--- config.mk ---
export PLATFORM = ihp-sg13g2
export DESIGN_NAME = gpo_shift_out_flat
export DESIGN_NICKNAME = d
export VERILOG_FILES = /design/src/rtl/gpo_shift_out_pkg.sv /design/src/rtl/gpo_shift_out_if.sv /design/src/rtl/gpo_shift_out_tick.sv /design/src/rtl/gpo_shift_out.sv /design/src/flat_wrapper.sv
export SDC_FILE = /design/constraint.sdc
export NUM_CORES = 1
export LEC_CHECK = 0
export BUFFER_PORTS_ARGS = -buffer_cell sg13g2_buf_2
export CORE_ASPECT_RATIO = 1.2
export CORE_MARGIN = 35
export CORE_UTILIZATION = 50
export DETAILED_ROUTE_END_ITERATION = 10
export GPL_ROUTABILITY_DRIVEN = 1
export PLACE_DENSITY = 0.83
export SLEW_MARGIN = 20
export SYNTH_ARGS = -nofsm -noshare
export SYNTH_HDL_FRONTEND = slang
export SYNTH_SLANG_ARGS = --single-unit
--- constraint.sdc ---
create_clock -name clk -period 5.08 [get_ports clk]
set_clock_uncertainty 0.1 [all_clocks]
set_input_delay 0.508 -clock clk [delete_from_list [all_inputs] [get_ports clk]]
set_output_delay 0.508 -clock clk [all_outputs]
set_load 0.02 [all_outputs]
--- src/rtl/gpo_shift_out_pkg.sv ---
// gpo_pkg: shared FSM state type and divider width helper for serial pin drivers
package gpo_pkg;
  typedef enum logic [2:0] {IDLE, CLK_LO, CLK_HI, LATCH_HI, LATCH_LO} sr_state_t;
  function automatic int div_w(input int d);
    return (d > 1) ? $clog2(d) : 1;
  endfunction
endpackage

--- src/rtl/gpo_shift_out_if.sv ---
// gpo_shift_out_if: parallel word in, 74HC595-style chain pins out
interface gpo_shift_out_if #(parameter int N = 32);
  logic [N-1:0] gpo_data;
  logic         sr_clk;
  logic         sr_data;
  logic         sr_latch;
  logic         sr_oe_n;
  logic         busy;
  modport master (output gpo_data, input sr_clk, sr_data, sr_latch, sr_oe_n, busy);
  modport slave  (input gpo_data, output sr_clk, sr_data, sr_latch, sr_oe_n, busy);
endinterface

--- src/rtl/gpo_shift_out_tick.sv ---
// gpo_sr_tick: phase divider, ticks on the last of CLK_DIV cycles, restartable
module gpo_sr_tick
  import gpo_pkg::*;
#(
  parameter int CLK_DIV = 4
) (
  input  logic clk,
  input  logic rst,
  input  logic i_restart,
  output logic o_tick
);
  localparam int DIV_W = div_w(CLK_DIV);
  logic [DIV_W-1:0] r_cnt;
  assign o_tick = (r_cnt == DIV_W'(CLK_DIV - 1));
  always_ff @(posedge clk or posedge rst) begin
    if (rst) r_cnt <= '0;
    else     r_cnt <= (i_restart || o_tick) ? '0 : r_cnt + 1'b1;
  end
endmodule

--- src/rtl/gpo_shift_out.sv ---
// gpo_shift_out: ships the output word MSB-first to an external shift-register chain
// whenever it differs from the last word shipped, then latches and enables the chain.
module gpo_shift_out
  import gpo_pkg::*;
#(
  parameter int N       = 32,
  parameter int CLK_DIV = 4
) (
  input  logic                clk,
  input  logic                rst,
  gpo_shift_out_if.slave      bus
);
  localparam int CNT_W = div_w(N);
  sr_state_t        r_state, w_nxt;
  logic [N-1:0]     r_shadow, w_shadow_nxt, r_shipped;
  logic [CNT_W-1:0] r_bit_cnt, w_bit_cnt_nxt;
  logic             r_init_pending, w_start, w_tick, w_restart;
  logic             r_sr_clk, r_sr_data, r_sr_latch, r_sr_oe_n, r_busy;

  assign w_restart = (w_nxt != r_state);

  gpo_sr_tick #(.CLK_DIV(CLK_DIV)) u_tick (
    .clk       (clk),
    .rst       (rst),
    .i_restart (w_restart),
    .o_tick    (w_tick)
  );

  always_comb begin
    w_start = (r_state == IDLE) && ((bus.gpo_data != r_shipped) || r_init_pending);
    w_nxt = r_state;
    w_shadow_nxt = r_shadow;
    w_bit_cnt_nxt = r_bit_cnt;
    case (r_state)
      IDLE: if (w_start) begin
        w_nxt = CLK_LO;
        w_shadow_nxt = bus.gpo_data;
        w_bit_cnt_nxt = CNT_W'(N - 1);
      end
      CLK_LO: if (w_tick) w_nxt = CLK_HI;
      CLK_HI: if (w_tick) begin
        if (r_bit_cnt == '0) w_nxt = LATCH_HI;
        else begin
          w_nxt = CLK_LO;
          w_shadow_nxt = r_shadow << 1;
          w_bit_cnt_nxt = r_bit_cnt - 1'b1;
        end
      end
      LATCH_HI: if (w_tick) w_nxt = LATCH_LO;
      LATCH_LO: if (w_tick) w_nxt = IDLE;
      default: w_nxt = IDLE;
    endcase
  end

  always_ff @(posedge clk or posedge rst) begin
    if (rst) r_state <= IDLE;
    else     r_state <= w_nxt;
  end

  // Pins are registered from the next state so they line up with r_state.
  always_ff @(posedge clk or posedge rst) begin
    if (rst) begin
      r_shadow       <= '0;
      r_shipped      <= '0;
      r_bit_cnt      <= '0;
      r_init_pending <= 1'b1;
      r_sr_clk       <= 1'b0;
      r_sr_data      <= 1'b0;
      r_sr_latch     <= 1'b0;
      r_sr_oe_n      <= 1'b1;
      r_busy         <= 1'b0;
    end else begin
      r_shadow   <= w_shadow_nxt;
      r_bit_cnt  <= w_bit_cnt_nxt;
      r_sr_clk   <= (w_nxt == CLK_HI);
      r_sr_data  <= ((w_nxt == CLK_LO) || (w_nxt == CLK_HI)) && w_shadow_nxt[N-1];
      r_sr_latch <= (w_nxt == LATCH_HI);
      r_busy     <= (w_nxt != IDLE);
      if (w_start) begin
        r_shipped      <= bus.gpo_data;
        r_init_pending <= 1'b0;
      end
      if ((r_state == LATCH_LO) && (w_nxt == IDLE)) r_sr_oe_n <= 1'b0;
    end
  end

  assign bus.sr_clk   = r_sr_clk;
  assign bus.sr_data  = r_sr_data;
  assign bus.sr_latch = r_sr_latch;
  assign bus.sr_oe_n  = r_sr_oe_n;
  assign bus.busy     = r_busy;
endmodule

--- src/flat_wrapper.sv ---
// flat-port wrapper written by rule: the top's interface ports become plain ports
module gpo_shift_out_flat import gpo_pkg::*;
#(
  parameter int N       = 32,
  parameter int CLK_DIV = 4
)
  (clk, rst, bus_gpo_data, bus_sr_clk, bus_sr_data, bus_sr_latch, bus_sr_oe_n, bus_busy);
  gpo_shift_out_if #(.N(N)) bus_i ();
  input  logic clk;
  input  logic rst;
  input wire logic [$bits(bus_i.gpo_data)-1:0] bus_gpo_data;
  output wire logic [$bits(bus_i.sr_clk)-1:0] bus_sr_clk;
  output wire logic [$bits(bus_i.sr_data)-1:0] bus_sr_data;
  output wire logic [$bits(bus_i.sr_latch)-1:0] bus_sr_latch;
  output wire logic [$bits(bus_i.sr_oe_n)-1:0] bus_sr_oe_n;
  output wire logic [$bits(bus_i.busy)-1:0] bus_busy;
  assign bus_i.gpo_data = bus_gpo_data;
  assign bus_sr_clk = bus_i.sr_clk;
  assign bus_sr_data = bus_i.sr_data;
  assign bus_sr_latch = bus_i.sr_latch;
  assign bus_sr_oe_n = bus_i.sr_oe_n;
  assign bus_busy = bus_i.busy;
  gpo_shift_out #(.N(N), .CLK_DIV(CLK_DIV)) u_core (.clk(clk), .rst(rst), .bus(bus_i));
endmodule
### Word level (Yosys, flattened, before mapping)

Cells that the tools add are included.

* flip-flop bits (word level): 80
* input bits: 34
* logic and storage cells: 55

* add/subtract/negate cells: 2
* equal/unequal tests: 13
* mux-type cells: 16
* reductions and logical operators: 12

Operators by type and width (count)
* 2-to-1 mux 32 bit: 3
* case mux 32 bit (2 select lines): 1
* != test 32 bit: 1
* 2-to-1 mux 3 bit: 5
* 2-to-1 mux 5 bit: 3
* case mux 3 bit (5 select lines): 1
* equality test 3 x 2 -> 1 bit, second input constant: 4
* case mux 5 bit (2 select lines): 1
* equality test 3 x 1 -> 1 bit, second input constant: 2
* zero test 3 bit: 2
* zero test 5 bit: 1
* subtractor 5 x 1 -> 5 bit, second input constant: 1
* 2-to-1 mux 2 bit: 2
* != test 2 bit, second input constant: 2
* AND reduction 4 bit: 1
* equality test 3 bit, second input constant: 1
* logical AND 1 bit: 3
* logical OR 1 bit: 3
* != test 3 bit: 1
* nonzero test 3 bit: 1
* adder 2 x 1 -> 2 bit, second input constant: 1
* equality test 2 bit, second input constant: 1
* != test 2 x 1 -> 1 bit, second input constant: 1
* nonzero test 2 bit: 1

### Longest topological paths before layout

* depth in word-level cells: 8
* mapped depth: 8
* depth with buffers taken out: 6

### Hierarchy

Synthesis repeated with hierarchy kept, for this count alone.

* cell total of the unflattened synthesis: 401
* area total of the unflattened synthesis: 7433.5 um^2

By module, submodules not included
* gpo_shift_out: instances 1, cells each 394, area each 7292.0 um^2, sequential area each 3821.1 um^2
* gpo_sr_tick: instances 1, cells each 7, area each 141.5 um^2, sequential area each 98.0 um^2

### Worst setup path before layout

No wires, ideal clock.

* path kind: in2reg
* start point: input port bus_gpo_data[9]
* end point: register u_core.r_shipped[1]
* library setup time: 0.117 ns
* arrival time: 1.586 ns
* required time: 4.863 ns
* slack: 3.277 ns
* stages: 8
* path through: xor2_1 -> nor4_1 -> nand3_1 -> or4_2 -> and2_1 -> buf_8 -> buf_16 -> mux2_1

* longest elaborated chain between the ends: 3

Ends and longest elaborated chain
* start: declaration: RTL line flat_wrapper.sv:11 `input wire logic [$bits(bus_i.gpo_data)-1:0] bus_gpo_data;`
* != test 32 bit: RTL line gpo_shift_out.sv:30 `w_start = (r_state == IDLE) && ((bus.gpo_data != r_shipped) || r_init_pending);`
* logical OR 1 bit: RTL line gpo_shift_out.sv:30
* logical AND 1 bit: RTL line gpo_shift_out.sv:30
* end signal: assignment: RTL line gpo_shift_out.sv:80 `r_shipped <= bus.gpo_data;`
* end: declaration: RTL line gpo_shift_out.sv:15 `logic [N-1:0] r_shadow, w_shadow_nxt, r_shipped;`

No other way between the ends.
A chain may end at the register's enable or synchronous reset.

### Worst setup path after layout

* start point: input port bus_gpo_data[9]
* end point: register u_core.r_shadow[5]

* longest elaborated chain between the ends: 5

Ends and longest elaborated chain
* != test 32 bit: RTL line gpo_shift_out.sv:30
* logical OR 1 bit: RTL line gpo_shift_out.sv:30
* logical AND 1 bit: RTL line gpo_shift_out.sv:30
* != test 2 x 1 -> 1 bit (no line)
* AND reduction 4 bit (no line)
* end signal: assignment: RTL line gpo_shift_out.sv:73 `r_shadow <= w_shadow_nxt;`
* end: declaration: RTL line gpo_shift_out.sv:15

No other way between the ends.

==> impl.org <==
** Power
- Power per cell area :: 157 nW/um^2
- The analysis attributes to cell leakage a power of ~0.43 uW.
- The worst-case IR drop observed on VDD is just under 2 mV.

** Route
- The pre-antenna-repair detailed-routing pass consisted of 4 iterations.
- Wire length reported by the detailed router :: between 10000 and 15000 um
- After detailed routing, the Metal3 layer carries around 5000 um of wire.
- After detailed routing, the wire length on Metal2 is 7200 um.
- Post-route DRC :: 0
- Once detail routing completed, the nets flagged for antenna violations numbered 0.
- Using the TritonRoute via totals, the vias-per-cell ratio works out to roughly 6.5.
- Total length of routed Metal4 wires :: 401 um
- Dividing the detail-routed wire length by the instance count gives 28.6 um.
- The first routing iteration left 170 violations.
- Vias after detailed routing :: 2913

** Timing
- In the finished design, the share of the clock period the worst path needs comes to approximately 44%.
- Post-Route Setup TNS :: 0 ns
- Worst-Margin Slew :: approximately 0.55 ns
- Fin. max-slew vios :: 0
- Max-fanout violation count :: 1
- The number of hold-slack violations in the final timing report is 0.
- Setup repair after global routing left no endpoint under its margin.
- Achievable Freq :: between 400 and 500 MHz
- Max-slew headroom :: around four fifths
- Setup Viol. Count Final :: 0
- Final min period :: 2.23 ns

** Synthesis
- Summing the areas of all and, or, nand and nor instances in the mapped netlist gives 14.1% of the synthesized area.
- Synthesis produced a netlist with a net count of roughly 410.
- After synthesis the cells add up to approximately 7200 um^2.
- Sequential elements use a little over half of the synthesized area.
- In this run, synthesis produced a sequential element count of 80.
- Warnings from Yosys :: 1
- Summing the areas of all compound-gate instances in the mapped netlist gives about 12% of the synthesized area.
- Average cell area after synthesis :: slightly below 20 um^2
- Count of cell types in the netlist :: 30
- Leading cell types by total area after synthesis :: sg13g2_dfrbpq_1 54%, sg13g2_nand2_1 7.0%, sg13g2_mux2_1 6.8%, sg13g2_xor2_1 5.6%, sg13g2_a21o_1 5.3%
- Area fraction of the dominant cell type after synthesis :: about 54%
- Number of instances in the synthesized netlist :: between 300 and 400
- The synthesized design spends more area on one cell type than any other, namely sg13g2_dfrbpq_1.
- XOR/XNOR Fraction of Synth Area :: ~6.5%
- By area, the combinational part of the netlist is dominated by simple AND/OR/NAND/NOR gates.
- Of the post-synthesis cell area, the part taken by muxes is 7.36%.

** GRT
- Grt total ovfl :: 0
- In the global route stage, overall resource usage came out at around 4.9%.
- Global routing consumed, on the Metal4 layer, 0% of the routing resources.
- Entering global routing, the biggest net connects 17 pins.
- The number of antenna violations at the first check in global routing came to 0.
- Vias in the first global route :: 3132
- The layer flagged by global routing as most heavily used is Metal2.
- Metal3 usage in global routing :: under 10%
- Global routing consumed, on the Metal2 layer, 13.4% of the routing resources.
- The first global-routing pass estimated around 20000 um of wire.

** Clocking
- In this run the post-CTS setup repair buffer count came out at 0.
- Clock root buffer :: sg13g2_buf_4
- After clock tree synthesis, the clock-pin slew on the worst setup and hold paths is about 0.030 ns.
- Post-cts sizing count :: 0
- Number of buffers inserted for hold repair after clock tree synthesis :: 0
- TritonCTS built the clock tree.
- The tree built by TritonCTS fans out to 80 sinks.
- The longest clock path from root to sink contains 2 buffers.
- The H-tree generated during clock tree synthesis spans 4 levels.
- Clock buffers created by TritonCTS :: 17
- At the later pin of the worst-skew pair, clock insertion delay measures roughly 0.34 ns.

** Finish
- The sequential cells in the finished layout cover a total of around 4000 um^2.
- The number of antenna diodes in the final layout is 0.
- Area overhead of the layout relative to synthesis :: 9.28%
- Area of combinational cells with multiple inputs :: 2880 um^2
- Finished Cell Area :: just under 8000 um^2
- Of the cells placed in the final design, the portion with a size suffix greater than 1 is between 10% and 20%.
- Post-layout nets :: roughly 480
- Number of fill cells in the layout :: about 760

** Hold path
- Hold crit path type :: reg2reg

** Floorplan
- Num rows :: 34
- Tapcells inserted :: 0
- Number of top-level pins :: 39
- From left edge to right edge, the die measures ~180 um.
- Overall die height :: 201 um
- Core footprint :: ~14000 um^2
- Initial cell density of the core :: between 50 and 60%
- Total Die Area :: approximately 36000 um^2

** Run status
- The final reports fail on max-fanout violations.
- Status :: complete, but fails checks

** Placed design
- The congestion estimate from routability-driven global placement came to 0.490.
- Count of input and output buffers :: 38
- Sum of net half-perimeters after detailed placement :: ~10000 um
- Post-Place Cell Area :: approximately 7500 um^2

** Critical path
- Max FO, Critical Path :: 8
- Startpoint types :: primary input
- The worst setup path is captured at a flip-flop.
- For the worst setup path, the data arrival time is roughly 2.4 ns.
- STA puts the critical path data required time at about 5.2 ns.
- The critical path in this run is classified as in2reg.

** Flow run
- Across the run, the number of max-cap violations was 0.
## synth_stat cells
| library cell | instances |
|---|---|
| sg13g2_nand2_2 | 1 |
| sg13g2_xnor2_1 | 4 |
| sg13g2_xor2_1 | 28 |
| sg13g2_buf_16 | 2 |
| sg13g2_nor3_1 | 11 |
| sg13g2_and2_1 | 3 |
| sg13g2_o21ai_1 | 42 |
| sg13g2_nand3_1 | 4 |
| sg13g2_a21o_1 | 30 |
| sg13g2_or2_1 | 1 |
| sg13g2_nor2b_1 | 7 |
| sg13g2_nor4_2 | 2 |
| sg13g2_dfrbpq_1 | 80 |
| sg13g2_nor4_1 | 7 |
| sg13g2_buf_8 | 8 |
| sg13g2_a22oi_1 | 2 |
| sg13g2_nor2_1 | 3 |
| sg13g2_a21oi_2 | 1 |
| sg13g2_nand2_1 | 69 |
| sg13g2_mux2_1 | 27 |
| sg13g2_buf_1 | 9 |
| sg13g2_mux2_2 | 2 |
| sg13g2_inv_1 | 9 |
| sg13g2_nand4_1 | 1 |
| sg13g2_a21oi_1 | 5 |
| sg13g2_or4_1 | 1 |
| sg13g2_or4_2 | 1 |
| sg13g2_and3_1 | 1 |
| sg13g2_nand2b_1 | 8 |
| sg13g2_a221oi_1 | 2 |
## registers in the layout (all words and copies together), names as in the netlist
signal / cells
u_core.bus.busy: 1
u_core.bus.sr_data: 1
u_core.r_bit_cnt: 5
u_core.bus.sr_clk: 1
u_core.r_shadow: 32
u_core.r_init_pending: 1
u_core.u_tick.r_cnt: 2
u_core.bus.sr_latch: 1
u_core.r_shipped: 32
u_core.r_state: 3
u_core.bus.sr_oe_n: 1
## worst paths after layout
| path | from | end | slack [ns] | cells past startpoint |
|---|---|---|---|---|
| min | u_core.r_init_pending | u_core.r_init_pending | 0.19 | 1 |
| max reg2reg | u_core.r_shipped[5] | u_core.r_shadow[5] | 2.90 | 9 |
| min reg2reg | u_core.r_init_pending | u_core.r_init_pending | 0.19 | 1 |
| max in group asynchronous | rst | u_core.r_shipped[11] | 3.70 | 6 |
| min in group asynchronous | rst | u_core.r_shipped[18] | 0.35 | 2 |
| max | bus_gpo_data[9] | u_core.r_shadow[5] | 2.85 | 10 |
## final cells by class
| class | instances | area share (%) |
|---|---|---|
| Multi-Input combinational cell | 263 | 36.7 |
| Timing Repair Buffer | 76 | 7.89 |
| Clock buffer | 17 | 4.98 |
| Inverter | 9 | 0.623 |
| Sequential cell | 80 | 49.8 |
## worst max-delay path: stages
cell and delay, ns:
sg13g2_buf_2 0.08, sg13g2_xor2_1 0.11, sg13g2_nor4_1 0.22, sg13g2_nand3_1 0.22
sg13g2_nor4_2 0.33, sg13g2_buf_1 0.24, sg13g2_buf_1 0.21, sg13g2_buf_1 0.22
sg13g2_o21ai_1 0.11, sg13g2_a21o_1 0.11
## logic make-up after synthesis
kind of cell,Yosys count
DFF,80
AOI/OAI and AO/OA,82
and+or+nand+nor,120
buffers and inverters,28
muxes,29
xor gates and xnor gates,32
## routing by layer
| layer | vias up | share of wire, % |
|---|---|---|
| Metal1 | 1485 | - |
| Metal2 | 1366 | 56 |
| Metal3 | 62 | 40 |
| Metal4 | 0 | 3.1 |
| Metal5 | - | 0 |
## metrics by stage
step	worst slack [ns]	std cells	util, %	power (uW)	hold slack, ns
3_5_place_dp	2.53	428	53.1	850	0.176
3_3_place_gp	2.60	428	53.1	850	0.173
2_1_floorplan	2.88	371	-	832	0.162
4_1_cts	2.89	445	55.9	1240	0.187
6_report	2.85	445	55.9	1240	0.193
5_1_grt	2.71	445	55.9	1270	0.198
## cells in the final DEF, fill, tap and decap left out, drive strengths merged
cell,instances
nor2b,7
nor4,9
buf,93
and2,3
and3,1
dfrbpq,80
xor2,28
nor2,3
nand4,1
a21oi,6
nand2b,8
nand3,4
inv,9
a221oi,2
a22oi,2
xnor2,4
nand2,70
a21o,30
or2,1
or4,2
o21ai,42
mux2,29
nor3,11
## report_power, final
group / internal, uW / switching [uW]
combinational: 12.6 / 19.3
sequential: 810 / 0
clock: 237 / 158
total: 1060 / 177
Power figures use the tool's default switching activity.
